$ cat src/rtl/instr_fetch.sv
// Instruction fetch stage: PC register, fetched-instruction register and
// next-PC selection (JumpReg > Jump > taken Branch > sequential) with a
// sticky HALT state for misaligned register jumps and out-of-range PCs.
module instr_fetch #(
  parameter logic [29:0] RESET_PC  = 30'h0,
  parameter int          MEM_WORDS = 1024
) (
  input  logic        clk,
  input  logic        rst_n,
  input  logic        stall,
  input  logic        Jump,
  input  logic        JumpReg,
  input  logic        Branch,
  input  logic        Zero,
  input  logic [25:0] TargetInstr,
  input  logic [15:0] Imm,
  input  logic [31:0] RegAddr,
  input  logic [31:0] InstrIn,
  output logic [29:0] Addr,
  output logic [31:0] InstrOut,
  output logic [29:0] PCPlus1,
  output logic        Valid,
  output logic        Fault
);

  typedef enum logic [0:0] {
    ST_RUN  = 1'b0,
    ST_HALT = 1'b1
  } state_e;

  // One bit wider than a PC so the range limit itself is representable.
  localparam logic [30:0] MEM_LIMIT = 31'(MEM_WORDS);

  state_e      state_q, state_d;
  logic [29:0] pc_q, pc_d;
  logic [31:0] instr_q, instr_d;
  logic [29:0] pcp1_q, pcp1_d;
  logic        valid_q, valid_d;
  logic        fault_q, fault_d;

  logic [29:0] pc_inc_s;
  logic [29:0] npc_s;
  logic        take_jr_s;
  logic        take_j_s;
  logic        take_br_s;
  logic        redirect_s;
  logic        misalign_s;
  logic        out_of_range_s;

  // Next-PC selection; redirects only count when the held instruction is real.
  always_comb begin
    pc_inc_s       = pc_q + 30'd1;
    take_jr_s      = valid_q & JumpReg;
    take_j_s       = valid_q & Jump;
    take_br_s      = valid_q & Branch & Zero;
    redirect_s     = take_jr_s | take_j_s | take_br_s;
    misalign_s     = take_jr_s & (RegAddr[1:0] != 2'b00);
    npc_s          = pc_inc_s;
    if (take_jr_s) begin
      npc_s = RegAddr[31:2];
    end else if (take_j_s) begin
      npc_s = {pcp1_q[29:26], TargetInstr};
    end else if (take_br_s) begin
      npc_s = pcp1_q + {{14{Imm[15]}}, Imm};
    end else begin
      npc_s = pc_inc_s;
    end
    out_of_range_s = ({1'b0, npc_s} >= MEM_LIMIT);
  end

  // Fetch FSM next-state: advance, squash on redirect, or halt on a fault.
  always_comb begin
    state_d = state_q;
    pc_d    = pc_q;
    instr_d = instr_q;
    pcp1_d  = pcp1_q;
    valid_d = valid_q;
    fault_d = fault_q;
    case (state_q)
      ST_RUN: begin
        if (stall) begin
          state_d = state_q;
        end else if (misalign_s || out_of_range_s) begin
          // PC, InstrOut and PCPlus1 are frozen at the faulting point.
          state_d = ST_HALT;
          valid_d = 1'b0;
          fault_d = 1'b1;
        end else begin
          instr_d = InstrIn;
          pcp1_d  = pc_inc_s;
          pc_d    = npc_s;
          valid_d = ~redirect_s;
        end
      end
      ST_HALT: begin
        valid_d = 1'b0;
        fault_d = 1'b1;
      end
      default: begin
        state_d = ST_HALT;
        valid_d = 1'b0;
        fault_d = 1'b1;
      end
    endcase
  end

  // State registers with asynchronous active-low reset.
  always_ff @(posedge clk or negedge rst_n) begin
    if (!rst_n) begin
      state_q <= ST_RUN;
      pc_q    <= RESET_PC;
      instr_q <= 32'h0000_0000;
      pcp1_q  <= 30'h0;
      valid_q <= 1'b0;
      fault_q <= 1'b0;
    end else begin
      state_q <= state_d;
      pc_q    <= pc_d;
      instr_q <= instr_d;
      pcp1_q  <= pcp1_d;
      valid_q <= valid_d;
      fault_q <= fault_d;
    end
  end

  assign Addr     = pc_q;
  assign InstrOut = instr_q;
  assign PCPlus1  = pcp1_q;
  assign Valid    = valid_q;
  assign Fault    = fault_q;

endmodule

$ cat config.mk
export PLATFORM = ihp-sg13g2
export DESIGN_NAME = instr_fetch
export DESIGN_NICKNAME = d
export VERILOG_FILES = /design/src/rtl/instr_fetch.sv
export SDC_FILE = /design/constraint.sdc
export NUM_CORES = 1
export LEC_CHECK = 0
export BUFFER_PORTS_ARGS = -buffer_cell sg13g2_buf_2
export CORE_UTILIZATION = 35
export DETAILED_ROUTE_END_ITERATION = 12
export PLACE_DENSITY = 0.67
export SYNTH_ARGS = -nofsm -noshare
export SYNTH_HDL_FRONTEND = slang
export SYNTH_SLANG_ARGS = --single-unit
$ cat constraint.sdc
create_clock -name clk -period 2.95 [get_ports clk]
set_input_delay 0.59 -clock clk [delete_from_list [all_inputs] [get_ports clk]]
set_output_delay 0.59 -clock clk [all_outputs]
set_load 0.02 [all_outputs]
$ cat ihp-sg13g2_excerpts/config.mk
# Some lines of ihp-sg13g2/config.mk
# A value set with ?= is a default, which the design's own settings replace.
export DONT_USE_CELLS += \
sg13g2_lgcp_1 \
sg13g2_sighold \
sg13g2_slgcp_1 \
sg13g2_dfrbp_2
export MIN_ROUTING_LAYER    ?= Metal2
export MAX_ROUTING_LAYER    ?= Metal5
$ cat ihp-sg13g2_excerpts/tech.lef
# Some lines of ihp-sg13g2/lef/sg13g2_tech.lef
LAYER Metal1
  TYPE ROUTING ;
  DIRECTION HORIZONTAL ;
  PITCH 0.42 ;
  WIDTH 0.16 ;
END Metal1
LAYER Metal2
  TYPE ROUTING ;
  DIRECTION VERTICAL ;
  PITCH 0.48 ;
  WIDTH 0.20 ;
END Metal2
LAYER Metal3
  TYPE ROUTING ;
  DIRECTION HORIZONTAL ;
  PITCH 0.42 ;
  WIDTH 0.20 ;
END Metal3
LAYER Metal4
  TYPE ROUTING ;
  DIRECTION VERTICAL ;
  PITCH 0.48 ;
  WIDTH 0.20 ;
END Metal4
LAYER Metal5
  TYPE ROUTING ;
  DIRECTION HORIZONTAL ;
  PITCH 0.42 ;
  WIDTH 0.20 ;
END Metal5
# Some lines of ihp-sg13g2/lef/sg13g2_stdcell.lef
SITE CoreSite
  CLASS CORE ;
  SIZE 0.48 BY 3.78 ;
END CoreSite
$ cat ihp-sg13g2_excerpts/setRC.tcl
# Some lines of ihp-sg13g2/setRC.tcl
# kohm/um and pF/um, for estimates until the routed wires are extracted.
set_layer_rc -layer Metal2 -resistance 2.53519E-03 -capacitance 1.69121E-04
set_layer_rc -layer Metal3 -resistance 1.54329E-03 -capacitance 1.82832E-04
set_layer_rc -layer Metal4 -resistance 6.31424E-04 -capacitance 1.66454E-04
set_layer_rc -layer Metal5 -resistance 6.84051E-04 -capacitance 8.57431E-05
set_wire_rc -signal -resistance 2.07259E-03 -capacitance 1.73072E-04
set_wire_rc -clock -resistance 2.48603E-03 -capacitance 1.44812E-04
$ cat ihp-sg13g2_excerpts/cells.lib
/* Excerpt of the cell library that the flow read, with its values unchanged. It holds, for a
   selection of cell families, the type with the most instances after synthesis of run 1. It also
   covers part of the worst setup path after layout of run 1. Delay tables are given for some arcs
   of that path, cut to the rows and columns near its slews and loads. Of an arc's conditions, only
   those that set its delay on the path are kept. Further tables are examples, with their first few
   index points only. Everything else is left out. */
/* ihp-sg13g2/lib/sg13g2_stdcell_typ_1p20V_25C.lib */
library (sg13g2_stdcell_typ_1p20V_25C) {
  delay_model : table_lookup;
  capacitive_load_unit (1,pf);
  leakage_power_unit : "1pW";
  time_unit : "1ns";
  voltage_unit : "1V";
  nom_temperature : 25;
  nom_voltage : 1.2;
  operating_conditions (sg13g2_stdcell_typ_1p20V_25C) {
    process : 1;
    temperature : 25;
    voltage : 1.2;
  }
  power_lut_template (POWER_7x7ds1) {
    variable_1 : input_transition_time;
    variable_2 : total_output_net_capacitance;
  }
  lu_table_template (TIMING_DELAY_7x7ds1) {
    variable_1 : input_net_transition;
    variable_2 : total_output_net_capacitance;
  }
  power_lut_template (passive_POWER_7x1ds1) {
    variable_1 : input_transition_time;
  }
  cell (sg13g2_buf_2) {
    area : 9.072;
    pin (X) {
      direction : "output";
      function : "A";
      max_capacitance : 0.6;
      timing () {
        related_pin : "A";
        timing_sense : positive_unate;
        timing_type : combinational;
        cell_fall (TIMING_DELAY_7x7ds1) {
          index_1 ("0.0186, 0.0966");
          index_2 ("0.001, 0.0468, 0.078");
          values ( \
            "0.0610477, 0.122568, 0.157706", \
            "0.0973287, 0.160149, 0.195372" \
          );
        }
      }
    }
    pin (A) {
      direction : "input";
      capacitance : 0.00261926;
    }
  }
  cell (sg13g2_dfrbpq_1) {
    area : 48.9888;
    cell_leakage_power : 510.516;
    pin (Q) {
      direction : "output";
      function : "IQ";
      max_capacitance : 0.3;
    }
    pin (CLK) {
      direction : "input";
      capacitance : 0.00276968;
      internal_power () {
        rise_power (passive_POWER_7x1ds1) {
          index_1 ("0.0186, 0.0966");
          values ( \
            "0.0110468, 0.0106605" \
          );
        }
      }
    }
    pin (D) {
      direction : "input";
      capacitance : 0.00141962;
    }
    pin (RESET_B) {
      direction : "input";
      capacitance : 0.00508666;
    }
    ff (IQ,IQN) {
      clear : "RESET_B'";
      clocked_on : "CLK";
      next_state : "D";
    }
  }
  cell (sg13g2_mux2_1) {
    area : 18.144;
    cell_leakage_power : 246.339;
    pin (X) {
      direction : "output";
      function : "(!S*A0)+(S*A1)";
      max_capacitance : 0.3;
      timing () {
        related_pin : "S";
        timing_sense : negative_unate;
        timing_type : combinational;
        when : "(A0 * !A1)";
        cell_fall (TIMING_DELAY_7x7ds1) {
          index_1 ("0.0966, 0.174, 0.3294, 0.6408");
          index_2 ("0.001, 0.0234");
          values ( \
            "0.171992, 0.237997", \
            "0.193266, 0.259153", \
            "0.223782, 0.289763", \
            "0.268417, 0.334422" \
          );
        }
      }
      internal_power () {
        related_pin : "S";
        rise_power (POWER_7x7ds1) {
          index_1 ("0.0186, 0.0966, 0.174");
          index_2 ("0.001, 0.0234, 0.039");
          values ( \
            "0.00907677, 0.00945737, 0.00948487", \
            "0.00898543, 0.00934673, 0.00940513", \
            "0.00895423, 0.00924473, 0.00930633" \
          );
        }
      }
    }
    pin (A0) {
      direction : "input";
      capacitance : 0.00278055;
    }
    pin (A1) {
      direction : "input";
      capacitance : 0.00288461;
    }
    pin (S) {
      direction : "input";
      capacitance : 0.00505031;
    }
  }
  cell (sg13g2_nand4_1) {
    area : 10.8864;
    pin (Y) {
      direction : "output";
      function : "!(A*B*C*D)";
      max_capacitance : 0.3;
      timing () {
        related_pin : "A";
        timing_sense : negative_unate;
        timing_type : combinational;
        cell_fall (TIMING_DELAY_7x7ds1) {
          index_1 ("0.0186, 0.0966, 0.174");
          index_2 ("0.001, 0.0234");
          values ( \
            "0.0571422, 0.23621", \
            "0.0832838, 0.269501", \
            "0.101703, 0.302745" \
          );
        }
      }
    }
    pin (A) {
      direction : "input";
      capacitance : 0.00287103;
    }
    pin (B) {
      direction : "input";
      capacitance : 0.00301034;
    }
    pin (C) {
      direction : "input";
      capacitance : 0.00302907;
    }
    pin (D) {
      direction : "input";
      capacitance : 0.00299934;
    }
  }
  cell (sg13g2_nor4_2) {
    area : 21.7728;
    pin (Y) {
      direction : "output";
      function : "!(A+B+C+D)";
      max_capacitance : 0.6;
      timing () {
        related_pin : "B";
        timing_sense : negative_unate;
        timing_type : combinational;
        cell_rise (TIMING_DELAY_7x7ds1) {
          index_1 ("0.0966, 0.174");
          index_2 ("0.001, 0.0468");
          values ( \
            "0.131772, 0.407908", \
            "0.148284, 0.429142" \
          );
        }
      }
    }
    pin (A) {
      direction : "input";
      capacitance : 0.00575888;
    }
    pin (B) {
      direction : "input";
      capacitance : 0.00571716;
    }
    pin (C) {
      direction : "input";
      capacitance : 0.00567206;
    }
    pin (D) {
      direction : "input";
      capacitance : 0.00553397;
    }
  }
  cell (sg13g2_o21ai_1) {
    area : 9.072;
    cell_leakage_power : 126.64;
    pin (Y) {
      direction : "output";
      function : "!((A1+A2)*B1)";
      max_capacitance : 0.3;
    }
    pin (A1) {
      direction : "input";
      capacitance : 0.00337155;
    }
    pin (A2) {
      direction : "input";
      capacitance : 0.0033406;
    }
    pin (B1) {
      direction : "input";
      capacitance : 0.00320963;
    }
  }
}
## Cells and area after synthesis of run 1, for the excerpt's cell types

Instances and area:

| cell type | count | area (µm²) |
|---|---|---|
| dfrbpq_1 | 95 | 4653.9 |
| mux2_1 | 81 | 1469.7 |
| o21ai_1 | 64 | 580.6 |
| nand4_1 | 14 | 152.4 |
| buf_2 | 10 | 90.7 |
| nor4_2 | 6 | 130.6 |
| other types (26) | 545 | 5633.3 |
| all cells | 815 | 12711.2 |

## Slew, load and delay along the final worst setup path of run 1

With extracted wires. A load is pins plus wire; the timer also models wire resistance, so a delay can differ from the table's value at that load.

| start of the path | value |
|---|---|
| path type | input-to-reg |
| input arrival | 0.5900 ns |

Arc by arc:

| cell type | pins | edges | wire delay to the input (ns) | slew at the input (ns) | fanout | output load (pF) | cell delay (ns) |
|---|---|---|---|---|---|---|---|
| buf_2 | A -> X | rise -> rise | 0.0001 | 0.0001 | 3 | 0.0113 | 0.0628 |
| a22oi_1 | A1 -> Y | rise -> fall | 0.0001 | 0.0330 | 2 | 0.0079 | 0.0803 |
| or3_1 | B -> X | fall -> fall | 0.0001 | 0.0804 | 2 | 0.0118 | 0.1867 |
| a221oi_1 | B2 -> Y | fall -> rise | 0.0002 | 0.0599 | 2 | 0.0132 | 0.2321 |
| nand4_1 | C -> Y | rise -> fall | 0.0002 | 0.2247 | 1 | 0.0031 | 0.1497 |
| buf_2 | A -> X | fall -> fall | 0.0000 | 0.0904 | 3 | 0.0164 | 0.1154 |
| a221oi_1 | A2 -> Y | fall -> rise | 0.0003 | 0.0388 | 2 | 0.0159 | 0.2590 |
| mux2_1 | S -> X | rise -> fall | 0.0004 | 0.2570 | 1 | 0.0062 | 0.2250 |
| xnor2_1 | B -> Y | fall -> rise | 0.0001 | 0.0436 | 1 | 0.0059 | 0.0858 |
| a221oi_1 | B2 -> Y | rise -> fall | 0.0001 | 0.0955 | 1 | 0.0089 | 0.1155 |
| nor4_2 | B -> Y | fall -> rise | 0.0002 | 0.1037 | 2 | 0.0082 | 0.1767 |
| nand4_1 | A -> Y | rise -> fall | 0.0001 | 0.1309 | 2 | 0.0102 | 0.1704 |
| buf_4 | A -> X | fall -> fall | 0.0001 | 0.1534 | 4 | 0.0410 | 0.1462 |
| buf_8 | A -> X | fall -> fall | 0.0010 | 0.0484 | 8 | 0.0568 | 0.0961 |
| buf_4 | A -> X | fall -> fall | 0.0012 | 0.0365 | 3 | 0.0178 | 0.0827 |
| mux2_1 | S -> X | fall -> rise | 0.0001 | 0.0283 | 1 | 0.0046 | 0.1309 |

| end of the path | value |
|---|---|
| data arrival time | 2.9096 ns |
| data required time | 3.1269 ns |
| setup slack | 0.2173 ns |

==> results of run 1 <==
-- stage by stage --
step | setup TNS [ns] | hold WS (ns)
after floorplan | 0 | 0.3254
after detailed placement | -2.093 | 0.2883
final | 0 | 0.2950
after global placement | -0.9233 | 0.3051
after CTS | 0 | 0.2969
after global routing | 0 | 0.3067
-- power by group through the flow --
stage	clock network (uW)	logic (uW)	registers [uW]
2_1_floorplan	0	931	2460
3_3_place_gp	0	1550	2340
3_5_place_dp	0	1580	2340
4_1_cts	1220	1570	2330
5_1_grt	1270	1700	2360
6_report	1200	1570	2330
-- flip-flops by register name, summed over array words and instances (netlist names) --
signal	cells
Fault	1
Addr	30
state_q	1
PCPlus1	30
Valid	1
InstrOut	32
-- layer usage --
| metal | share of wire (%) | global-route usage (%) | vias to the layer above |
|---|---|---|---|
| Metal1 | - | - | 3459 |
| Metal4 | 4.9 | 0.2843 | 0 |
| Metal3 | 43 | 13.33 | 206 |
| Metal5 | 0 | 0 | - |
| Metal2 | 52 | 21.37 | 3113 |
-- logic make-up (layout without fill, tap and decap cells) --
group / count (synthesis) / after routing / synth area share (%)
AND/OR/NAND/NOR: 320 / 320 / 23.79
XOR/XNOR: 64 / 64 / 7.308
AO/OA/AOI/OAI: 153 / 153 / 12.51
buffers and inverters: 102 / 366 / 8.208
multiplexers: 81 / 81 / 11.56
flip-flops: 95 / 95 / 36.61
-- critical path, delay by kind of cell --
family                    cells  cell delay [ns]
AOI/OAI and AO/OA             4             0.69
buffers and inverters         5             0.51
muxes                         2             0.35
and+or+nand+nor               4             0.69
xor gates and xnor gates      1             0.09
-- cell type report --
cell class / count / area, um^2 / area share [%]
clock buffer: 17 / 749.3 / 4.845
clock inverter: 1 / 5.443 / 0.03519
inverter: 27 / 147.0 / 0.9503
multi-input combinational: 618 / 7014 / 45.35
sequential: 95 / 4656 / 30.10
timing repair buffer: 321 / 2894 / 18.71
-- path summary, 6_finish.rpt --
check	startpoint	end	slack, ns
setup / recovery	Imm[1]	PCPlus1[23]$_DFFE_PN0P_	0.22
hold / removal	Addr[23]$_DFFE_PN0P_	Addr[23]$_DFFE_PN0P_	0.29
setup reg to reg	Addr[1]$_DFFE_PN0P_	PCPlus1[23]$_DFFE_PN0P_	0.27
hold reg to reg	Addr[23]$_DFFE_PN0P_	Addr[23]$_DFFE_PN0P_	0.29
max in group asynchronous	rst_n	PCPlus1[10]$_DFFE_PN0P_	1.62
min in group asynchronous	rst_n	Fault$_DFFE_PN0P_	0.58
-- what timing repair did --
item                                    in CTS  in global routing
endpoints found under the setup margin       0                 53
setup buffers                                0                  2
resized for setup                            0                  2
-- cells in the final DEF, fill, tap and decap left out --
cell type,instances
buf_2,218
nor4_2,6
nor3_1,21
inv_1,28
nor4_1,9
buf_16,18
xnor2_1,44
or4_1,8
buf_4,6
and3_1,21
xor2_1,20
buf_1,92
a22oi_1,12
nor2_1,50
a21oi_2,1
or2_1,16
nand4_1,14
a21o_1,11
dfrbpq_2,1
nand3b_1,9
dfrbpq_1,94
mux2_1,81
nand3_1,30
and4_1,6
and2_1,45
a221oi_1,25
nor2b_1,11
a21oi_1,40
buf_8,4
or3_1,3
o21ai_1,64
nand2b_1,15
nand2_1,56
==> summary.txt, run 1 <==
Setup path
  – Worst Path Arrival: ~2.9 ns
  – Crit Path Category: in2reg
  – Crit path max-delay cell type: a221oi_1
  – Max FO, Critical Path: 8
  – R2R depth: 15
  – Crit-path max cell delay: 0.26 ns
  – CP required: ~3.1 ns
  – CP most frequent cell: a221oi_1
  – Critical Path Start Type: primary input
  – Crit path cell chain: buf_2 > a22oi_1 > or3_1 > a221oi_1 > nand4_1 > buf_2 > a221oi_1 > mux2_1 > xnor2_1 > a221oi_1 > nor4_2 > nand4_1 > buf_4 > buf_8 > buf_4 > mux2_1
  – CP Capture Type: flip-flop

Clocking
  – TritonCTS buffer count: 17
  – H-tree levels: 4
  – Skew-Pair Late Insertion Delay: approximately 0.3 ns
  – CTS tree: built
  – CTS Hold Bufs: 0
  – Reg clk slew, reported paths: around 0.03 ns
  – Clock Tree Root: buf_8
  – Clk buf depth: 2
  – Clk sinks: 95

Layout
  – Area delta synth->final: 21.67%
  – Final nets: 1193
  – Antenna fix cells: 0
  – Final cell count without fillers: ~1100
  – # fillers: 2266
  – Layout cell share with drive strength beyond 1: 23.54%
  – Util after Layout: 43.05%
  – Final std cell area, no fill: 0.01547 mm^2

Pwr
  – Net Sw Power: ~1400 uW
  – PD cells: roughly 330 mW/mm^2
  – Lkg Pwr: roughly 1.4 uW
  – Seq pwr share: 45.6%
  – Sw frac: 26.70%
  – Clock share of power: 23.5%
  – Overall power: 5105 uW
  – Combinational share of power: 30.8%
  – Worst vdd ir: just under 5 mV
  – Pint: between 3000 and 4000 uW

Global route
  – GR Util All Layers: 8.528%
  – Overflow after GRT: 0
  – Largest net degree at the start of global routing: 17
  – Vias in the first global route: around 7000
  – Initial antenna violation count: 0
  – First-pass GRT wire length: 49190 um

Synth
  – Cell taking the most area after synthesis: dfrbpq_1
  – Most common cell in the netlist: dfrbpq_1
  – Ranking of synthesized cells by area: dfrbpq_1, mux2_1, xnor2_1, o21ai_1, and2_1
  – Synth top area share: 36.61%
  – Warnings from Yosys: 1
  – Distinct cells, synth: 32
  – Mean area per synthesized cell: roughly 16 um^2
  – Register area share after synthesis: a little over a third
  – Synthesized area: 0.01271 mm^2
  – #FFs+latches synth: 95
  – Top cells by count, synth: dfrbpq_1, mux2_1, o21ai_1
  – Mapped Cells: approximately 800
  – Main flop type after synthesis: dfrbpq_1
  – Syn nets: just over 900

Job
  – Max-cap violations: 0

Outcome
  – Failing checks: max-fanout violations
  – Status: complete, but fails checks

Die
  – Die H: around 230 um
  – Die X: 225.6 um
  – Tap Count: 0
  – Row Count: 50
  – Starting Density: a little over a third
  – Core ar.: 0.03593 mm^2
  – IO Count: 207
  – Die ar.: 0.05088 mm^2

Timing
  – Clk_skew: 0.006829 ns
  – Pins over their fanout limit: 1
  – Final WS setup: 0.2173 ns
  – Final slew viol count: 0
  – Fmax: 365.9 MHz
  – Final setup vio count: 0
  – Final Hold Vio Count: 0
  – Max transition margin: 86.90%
  – RSZ-0062 raised after global routing: no
  – Min Tclk post-route: 2.733 ns
  – Actual slew at the worst max-slew pin: ~0.33 ns
  – Final worst path period share: between 90 and 100%

Placement
  – Detailed Place HPWL: between 20000 and 30000 um
  – Placed insts: 1059
  – RePlAce Congestion: 0.5569
  – Placed cell area: 0.01469 mm^2
  – Dpl ws: -0.06277 ns
  – I/O Buffers: just over 200

Drt
  – Metal3 WL post-DR: 14220 um
  – Antenna viol nets, final: 0
  – First drt pass iteration count: 5
  – Drt wl/cell: 30.43 um
  – Final wirelength: between 30000 and 40000 um
  – # DRC: 0
  – Metal4 wire length: 1604 um
  – Vias per inst: between 6 and 7
  – Iter 0 DRT Violations: 477
  – Wl on Metal2: 17010 um
  – Vias post-DR: 6778

Hold path
  – Tightest Hold Check Type: reg2reg
  – WHS Path Cells: 1
Note: power is estimated with default switching activity, not from simulation.
==> run 2, diff against run 1 <==
--- a/config.mk
+++ b/config.mk
@@ -5,10 +5,11 @@
 export SDC_FILE = /design/constraint.sdc
 export NUM_CORES = 1
 export LEC_CHECK = 0
+export ABC_AREA = 0
 export BUFFER_PORTS_ARGS = -buffer_cell sg13g2_buf_2
 export CORE_UTILIZATION = 35
 export DETAILED_ROUTE_END_ITERATION = 12
-export PLACE_DENSITY = 0.67
+export PLACE_DENSITY_LB_ADDON = 0.05
 export SYNTH_ARGS = -nofsm -noshare
 export SYNTH_HDL_FRONTEND = slang
 export SYNTH_SLANG_ARGS = --single-unit
==> summary.txt, run 2 (synthesis gave the netlist of run 1 again) <==
Layout
  – Area delta synth->final: 23.52%
  – Commonest non-fill, non-tap cell in the layout: buf_2
  – Antenna fix cells: 0 (unchanged)
  – Most frequent cells in the layout: buf_2, buf_1, dfrbpq_1
  – Layout cell share with drive strength beyond 1: 23.31% (-0.23 points)
  – Final nets: 1221 (+2.3%)
  – Max reg flops: 32 (unchanged)

Setup path
  – Max FO, Critical Path: 7 (-1)
  – RR Endpoint: PCPlus1[18]$_DFFE_PN0P_
  – Critical R2R Launch: Addr[2]$_DFFE_PN0P_
  – CP required: 3.13 ns (about the same)
  – Buf/Inv on CP: 7 (+2)
  – R2R depth: 17 (+2)
  – Worst Path Arrival: 3.00 ns (+0.09 ns)
  – Crit-path max cell delay: 0.25 ns (about the same)
  – CP most frequent cell: buf_2
  – R2R setup slack: 0.22 ns (-0.05 ns)
  – Crit Path Category: in2reg
  – CP Capture Type: flip-flop
  – CP delay by family, top: simple AND/OR/NAND/NOR gates
  – Crit path max-delay cell type: nor4_1
  – Critical Path Start Type: primary input
  – Crit path cell chain: buf_2 > nor4_1 > buf_2 > nand3b_1 > nor4_1 > nand4_1 > buf_2 > a221oi_1 > and4_1 > nand3_1 > or4_1 > nor4_2 > nand4_1 > buf_2 > buf_4 > buf_8 > buf_1 > mux2_1

Drt
  – Metal3 WL post-DR: 16780 um (+18%)
  – Antenna viol nets, final: 0 (unchanged)
  – Drt wl/cell: 31.33 um (+3.0%)
  – Iter 0 DRT Violations: 314 (-34%)
  – Vias per inst: 6.039 (-3.9%)
  – Wl on Metal2: 16910 um (-0.62%)
  – Vias post-DR: 6685 (-1.4%)
  – # DRC: 0 (unchanged)
  – Metal4 wire length: 997 um (-38%)
  – First drt pass iteration count: 4 (-1)
  – Top Layer Used: Metal4
  – Final wirelength: 34690 um (+5.6%)

Global route
  – Vias in the first global route: 7241 (+3.5%)
  – Largest net degree at the start of global routing: 17 (unchanged)
  – GR Util All Layers: 8.982% (+0.45 points)
  – Overflow after GRT: 0 (unchanged)
  – Initial antenna violation count: 0 (unchanged)
  – First-pass GRT wire length: 51520 um (+4.7%)

Clocking
  – Skew-Pair Late Insertion Delay: 0.30 ns (about the same)
  – H-tree levels: 4 (unchanged)
  – PostCTS Resize Cnt: 0 (unchanged)
  – Clk buf depth: 2 (unchanged)
  – TritonCTS buffer count: 17 (unchanged)
  – Clock Tree Root: buf_8
  – CTS tree: built
  – Clk sinks: 95 (unchanged)
  – Reg clk slew, reported paths: 0.03 ns (about the same)

Pwr
  – Lkg Pwr: 1.343 uW (-1.2%)
  – Combinational share of power: 31.4% (+0.6 points)
  – PD cells: 327.2 mW/mm^2 (-0.87%)
  – Sw frac: 26.76% (+0.062 points)
  – Net Sw Power: 1375 uW (+0.87%)
  – Pint: 3761 uW (+0.55%)
  – Seq pwr share: 45.1% (-0.5 points)
  – Worst vdd ir: 6.992 mV (+43%)
  – Clock share of power: 23.5% (about the same)

Hold path
  – WHS Path Cells: 1 (unchanged)
  – WHS Endpoint: Addr[23]$_DFFE_PN0P_
  – HP Start: Addr[23]$_DFFE_PN0P_
  – Tightest Hold Check Type: reg2reg

Die
  – Die ar.: 0.05088 mm^2 (unchanged)
  – Core ar.: 0.03593 mm^2 (unchanged)
  – Die H: 225.6 um (unchanged)
  – Tap Count: 0 (unchanged)
  – IO Count: 207 (unchanged)
  – Row Count: 50 (unchanged)
  – Die X: 225.6 um (unchanged)
  – Starting Density: 35.38% (unchanged)

Outcome
  – Failing checks: max-fanout violations
  – Status: complete, but fails checks

Timing
  – Final setup vio count: 0 (unchanged)
  – Setup tns final: 0 ns (unchanged)
  – Final slew viol count: 0 (unchanged)
  – Max transition margin: 86.48% (-0.42 points)
  – Pins over their fanout limit: 1 (unchanged)
  – Final Hold Vio Count: 0 (unchanged)
  – Actual slew at the worst max-slew pin: 0.3389 ns (+0.01045 ns)
  – Hold Slack: 0.2828 ns (-0.01222 ns)
  – Final worst path period share: 95.62% (+3.0 points)
  – Fmax: 354.5 MHz (-3.1%)
  – Clk_skew: 0.006426 ns (-0.0004034 ns)
  – Min Tclk post-route: 2.821 ns (+0.08796 ns)

Placement
  – Detailed Place HPWL: 29560 um (+6.6%)
  – RePlAce Congestion: 0.5801 (+4.2%)
  – I/O Buffers: 206 (unchanged)

Job
  – Max-cap violations: 0 (unchanged)
## run 2: cell count changes in the layout (fill, tap and decap cells not counted)
cell	delta
dfrbpq_1	+1
buf_2	+2
buf_4	+2
dfrbpq_2	-1
buf_8	+1
buf_1	+23
## run 2: layout make-up
class / count / area (um^2)
Fill cell: 2286 / 20220
Multi-Input combinational cell: 618 / 7014
Sequential cell: 95 / 4654
Timing Repair Buffer: 349 / 3132
Clock buffer: 17 / 749.3
Inverter: 27 / 147.0
Clock inverter: 1 / 5.443
## run 2: worst max-delay path by stage
stage / slack [ns] / cells past startpoint / to / start
detailed placement: -0.22 / 17 / PCPlus1[18]$_DFFE_PN0P_ / RegAddr[13]
floorplan: 0.21 / 16 / Addr[5]$_DFFE_PN0P_ / Imm[1]
global route: -0.02 / 16 / PCPlus1[11]$_DFFE_PN0P_ / Addr[3]$_DFFE_PN0P_
finish: 0.13 / 18 / PCPlus1[18]$_DFFE_PN0P_ / RegAddr[13]
global placement: -0.22 / 16 / PCPlus1[7]$_DFFE_PN0P_ / RegAddr[13]
CTS: 0.08 / 15 / Addr[4]$_DFFE_PN0P_ / Addr[3]$_DFFE_PN0P_
## run 2: power by group through the flow
stage | clock network [uW] | registers, uW | logic, uW
final | 1210 | 2320 | 1610
after global routing | 1280 | 2350 | 1760
after CTS | 1230 | 2320 | 1620
after detailed placement | 0 | 2330 | 1630
after global placement | 0 | 2340 | 1620
after floorplan | 0 | 2460 | 931
## run 2: through the flow
stage          total power, uW  setup slack [ns]  std cells  cell area [um^2]  utilization (%)
4_1_cts                   5177           0.08081       1103             15660            43.60
3_3_place_gp              3963           -0.2172       1085             14910            41.49
5_1_grt                   5388          -0.02300       1107             15700            43.71
6_report                  5138            0.1293       1107             15700            43.71
3_5_place_dp              3960           -0.2158       1085             14910            41.49
2_1_floorplan             3389            0.2105        815             12710                -
## run 2: per-layer routing
metal | global-route usage (%) | up-vias
Metal5 | 0 | -
Metal4 | 0.2843 | 0
Metal3 | 15.68 | 124
Metal2 | 20.42 | 3044
Metal1 | - | 3517
## run 2: repair_timing
| action | 4_1_cts | 5_1_grt |
|---|---|---|
| endpoints found under the setup margin | 0 | 87 |
| hold buffers | 0 | 0 |
| setup buffers | 0 | 4 |
## run 2: worst register-to-register path, stage delays in order, from the launching register on
cell,delay (ns)
dfrbpq_1,0.25
nand4_1,0.18
buf_1,0.17
nor4_2,0.23
nand4_1,0.17
buf_4,0.12
xnor2_1,0.13
o21ai_1,0.12
and4_1,0.16
nand3_1,0.08
or4_1,0.23
nor4_2,0.12
nand4_1,0.13
buf_2,0.11
buf_4,0.10
buf_8,0.10
buf_1,0.09
mux2_1,0.13
==> run 3, diff against run 2 <==
--- a/config.mk
+++ b/config.mk
@@ -7,7 +7,8 @@
 export LEC_CHECK = 0
 export ABC_AREA = 0
 export BUFFER_PORTS_ARGS = -buffer_cell sg13g2_buf_2
-export CORE_UTILIZATION = 35
+export CAP_MARGIN = 10
+export CORE_UTILIZATION = 30
 export DETAILED_ROUTE_END_ITERATION = 12
 export PLACE_DENSITY_LB_ADDON = 0.05
 export SYNTH_ARGS = -nofsm -noshare
==> summary.txt, run 3 (synthesis gave the netlist of run 1 again) <==
Outcome
  – Status: complete, but fails checks
  – Failing checks: max-fanout violations

Setup path
  – Crit path max-delay cell type: nor4_1
  – Crit path cell chain: buf_2 > nor4_1 > buf_2 > nand3b_1 > nor4_1 > nand4_1 > buf_2 > a221oi_1 > and4_1 > nand3_1 > or4_1 > nor4_2 > nand4_1 > buf_4 > buf_4 > buf_4 > mux2_1
  – Critical Path Start Type: primary input
  – Max FO, Critical Path: 8 (+1)
  – R2R depth: 16 (-1)
  – Worst Path Arrival: 3.01 ns (about the same)
  – Crit Path Category: in2reg
  – CP required: 3.13 ns (about the same)
  – Crit-path max cell delay: 0.26 ns (about the same)
  – CP Capture Type: flip-flop
  – R2R setup slack: 0.22 ns (about the same)

Timing
  – Pins over their fanout limit: 1 (unchanged)
  – Actual slew at the worst max-slew pin: 0.4501 ns (+0.1112 ns)
  – Final slew viol count: 0 (unchanged)
  – Clk_skew: 0.01487 ns (+0.008449 ns)
  – Final Hold Vio Count: 0 (unchanged)
  – Fmax: 352.9 MHz (-0.47%)
  – Hold Slack: 0.2891 ns (+0.006346 ns)
  – Max transition margin: 82.05% (-4.4 points)
  – RSZ-0062 raised after global routing: no
  – Final setup vio count: 0 (unchanged)
  – Min Tclk post-route: 2.834 ns (+0.01327 ns)
  – Final worst path period share: 96.07% (+0.45 points)

Placement
  – I/O Buffers: 206 (unchanged)
  – Detailed Place HPWL: 30940 um (+4.7%)
  – RePlAce Congestion: 0.5631 (-2.9%)
  – Placed insts: 1086 (+0.092%)
  – Placed cell area: 0.01492 mm^2 (+0.11%)

Pwr
  – Net Sw Power: 1400 uW (+1.8%)
  – Combinational share of power: 31.7% (+0.3 points)
  – Seq pwr share: 44.9% (-0.2 points)
  – Lkg Pwr: 1.717 uW (+28%)
  – Sw frac: 27.10% (+0.34 points)
  – Clock share of power: 23.5% (about the same)
  – Worst vdd ir: 6.518 mV (-6.8%)
  – Pint: 3763 uW (about the same)
  – PD cells: 328.7 mW/mm^2 (+0.46%)

Clocking
  – CTS Hold Bufs: 0 (unchanged)
  – TritonCTS buffer count: 17 (unchanged)
  – H-tree levels: 4 (unchanged)
  – Clock Tree Root: buf_8
  – Reg clk slew, reported paths: 0.03 ns (about the same)
  – CTS tree: built
  – Skew-Pair Late Insertion Delay: 0.31 ns (about the same)
  – Clk buf depth: 2 (unchanged)
  – Clk sinks: 95 (unchanged)

Die
  – Core ar.: 0.04193 mm^2 (+17%)
  – Row Count: 54 (+8.0%)
  – Die H: 240.8 um (+6.8%)
  – Die X: 240.8 um (+6.8%)
  – Starting Density: 30.31% (-5.1 points)
  – Die ar.: 0.05801 mm^2 (+14%)
  – Tap Count: 0 (unchanged)
  – IO Count: 207 (unchanged)

Job
  – Max-cap violations: 0 (unchanged)

Layout
  – # fillers: 2763 (+21%)
  – Most frequent cells in the layout: buf_2, buf_1, dfrbpq_1
  – Area delta synth->final: 23.59% (about the same)
  – Final std cell area, no fill: 0.01571 mm^2 (about the same)
  – Antenna fix cells: 0 (unchanged)
  – Final cell count without fillers: 1107 (unchanged)
  – Commonest non-fill, non-tap cell in the layout: buf_2
  – Max reg flops: 32 (unchanged)
  – Layout cell share with drive strength beyond 1: 23.31% (unchanged)
  – Final nets: 1221 (unchanged)

Drt
  – First drt pass iteration count: 4 (unchanged)
  – Iter 0 DRT Violations: 308 (-1.9%)
  – # DRC: 0 (unchanged)
  – Final wirelength: 36420 um (+5.0%)
  – Drt wl/cell: 32.90 um (+5.0%)
  – Vias post-DR: 6602 (-1.2%)
  – Antenna viol nets, final: 0 (unchanged)
  – Vias per inst: 5.964 (-1.2%)

Global route
  – GR Util All Layers: 8.357% (-0.63 points)
  – Overflow after GRT: 0 (unchanged)
  – Initial antenna violation count: 0 (unchanged)
  – Largest net degree at the start of global routing: 17 (unchanged)
  – First-pass GRT wire length: 53600 um (+4.0%)
  – Vias in the first global route: 7317 (+1.0%)

Hold path
  – WHS Path Cells: 1 (unchanged)
  – Tightest Hold Check Type: reg2reg
run 3: changes by cell type in the layout (fill, tap and decap cells not counted):
cell | before | now
buf_2 | 220 | 215
a21oi_2 | 1 | 2
a21oi_1 | 40 | 39
buf_1 | 115 | 116
buf_16 | 18 | 16
buf_4 | 8 | 9
buf_8 | 5 | 10
run 3: area by class of cell:
type | count | area [um^2] | area share (%)
clock buffer | 17 | 749.3 | 4.770
clock inverter | 1 | 5.443 | 0.03465
inverter | 27 | 147.0 | 0.9354
multi-input combinational | 618 | 7020 | 44.68
sequential | 95 | 4654 | 29.62
timing repair buffer | 349 | 3135 | 19.96
run 3: final timing paths:
path                                            to                  from
max                        PCPlus1[26]$_DFFE_PN0P_           RegAddr[13]
min                           Addr[23]$_DFFE_PN0P_  Addr[23]$_DFFE_PN0P_
max reg2reg                PCPlus1[26]$_DFFE_PN0P_   Addr[1]$_DFFE_PN0P_
min reg2reg                   Addr[23]$_DFFE_PN0P_  Addr[23]$_DFFE_PN0P_
max in group asynchronous      Addr[5]$_DFFE_PN0P_                 rst_n
min in group asynchronous  InstrOut[5]$_DFFE_PN0P_                 rst_n
run 3: power groups by stage:
stage | sequential (uW) | clock [uW] | combinational, uW
6_report | 2320 | 1210 | 1640
5_1_grt | 2350 | 1290 | 1800
4_1_cts | 2330 | 1230 | 1650
3_5_place_dp | 2330 | 0 | 1660
3_3_place_gp | 2350 | 0 | 1660
2_1_floorplan | 2460 | 0 | 931
run 3: worst max-delay path, delay by kind of cell:
family / cells / cell delay, ns
AOI/OAI and AO/OA: 1 / 0.15
buffers and inverters: 6 / 0.66
muxes: 1 / 0.13
and+or+nand+nor: 9 / 1.49
run 3: layer usage:
layer | vias to the layer above | track usage, % | routed length, um
Metal5 | - | 0 | 0
Metal4 | 0 | 0 | 627
Metal3 | 47 | 14.87 | 18120
Metal2 | 3039 | 18.88 | 17680
Metal1 | 3516 | - | -
run 3: stage by stage:
step / worst slack [ns] / setup TNS, ns / power [uW] / util, %
after floorplan: 0.2105 / 0 / 3389 / -
after global placement: -0.1627 / -12.65 / 4004 / 35.59
after detailed placement: -0.1695 / -12.49 / 3994 / 35.59
after CTS: 0.06734 / 0 / 5213 / 37.39
after global routing: 0.0003360 / 0 / 5435 / 37.47
final: 0.1160 / 0 / 5164 / 37.47
run 3: repair_timing:
action | 4_1_cts | 5_1_grt
gates resized for setup | 0 | 2
endpoints found under the setup margin | 0 | 92
endpoints found under the hold margin | 0 | 0
setup buffers | 0 | 3
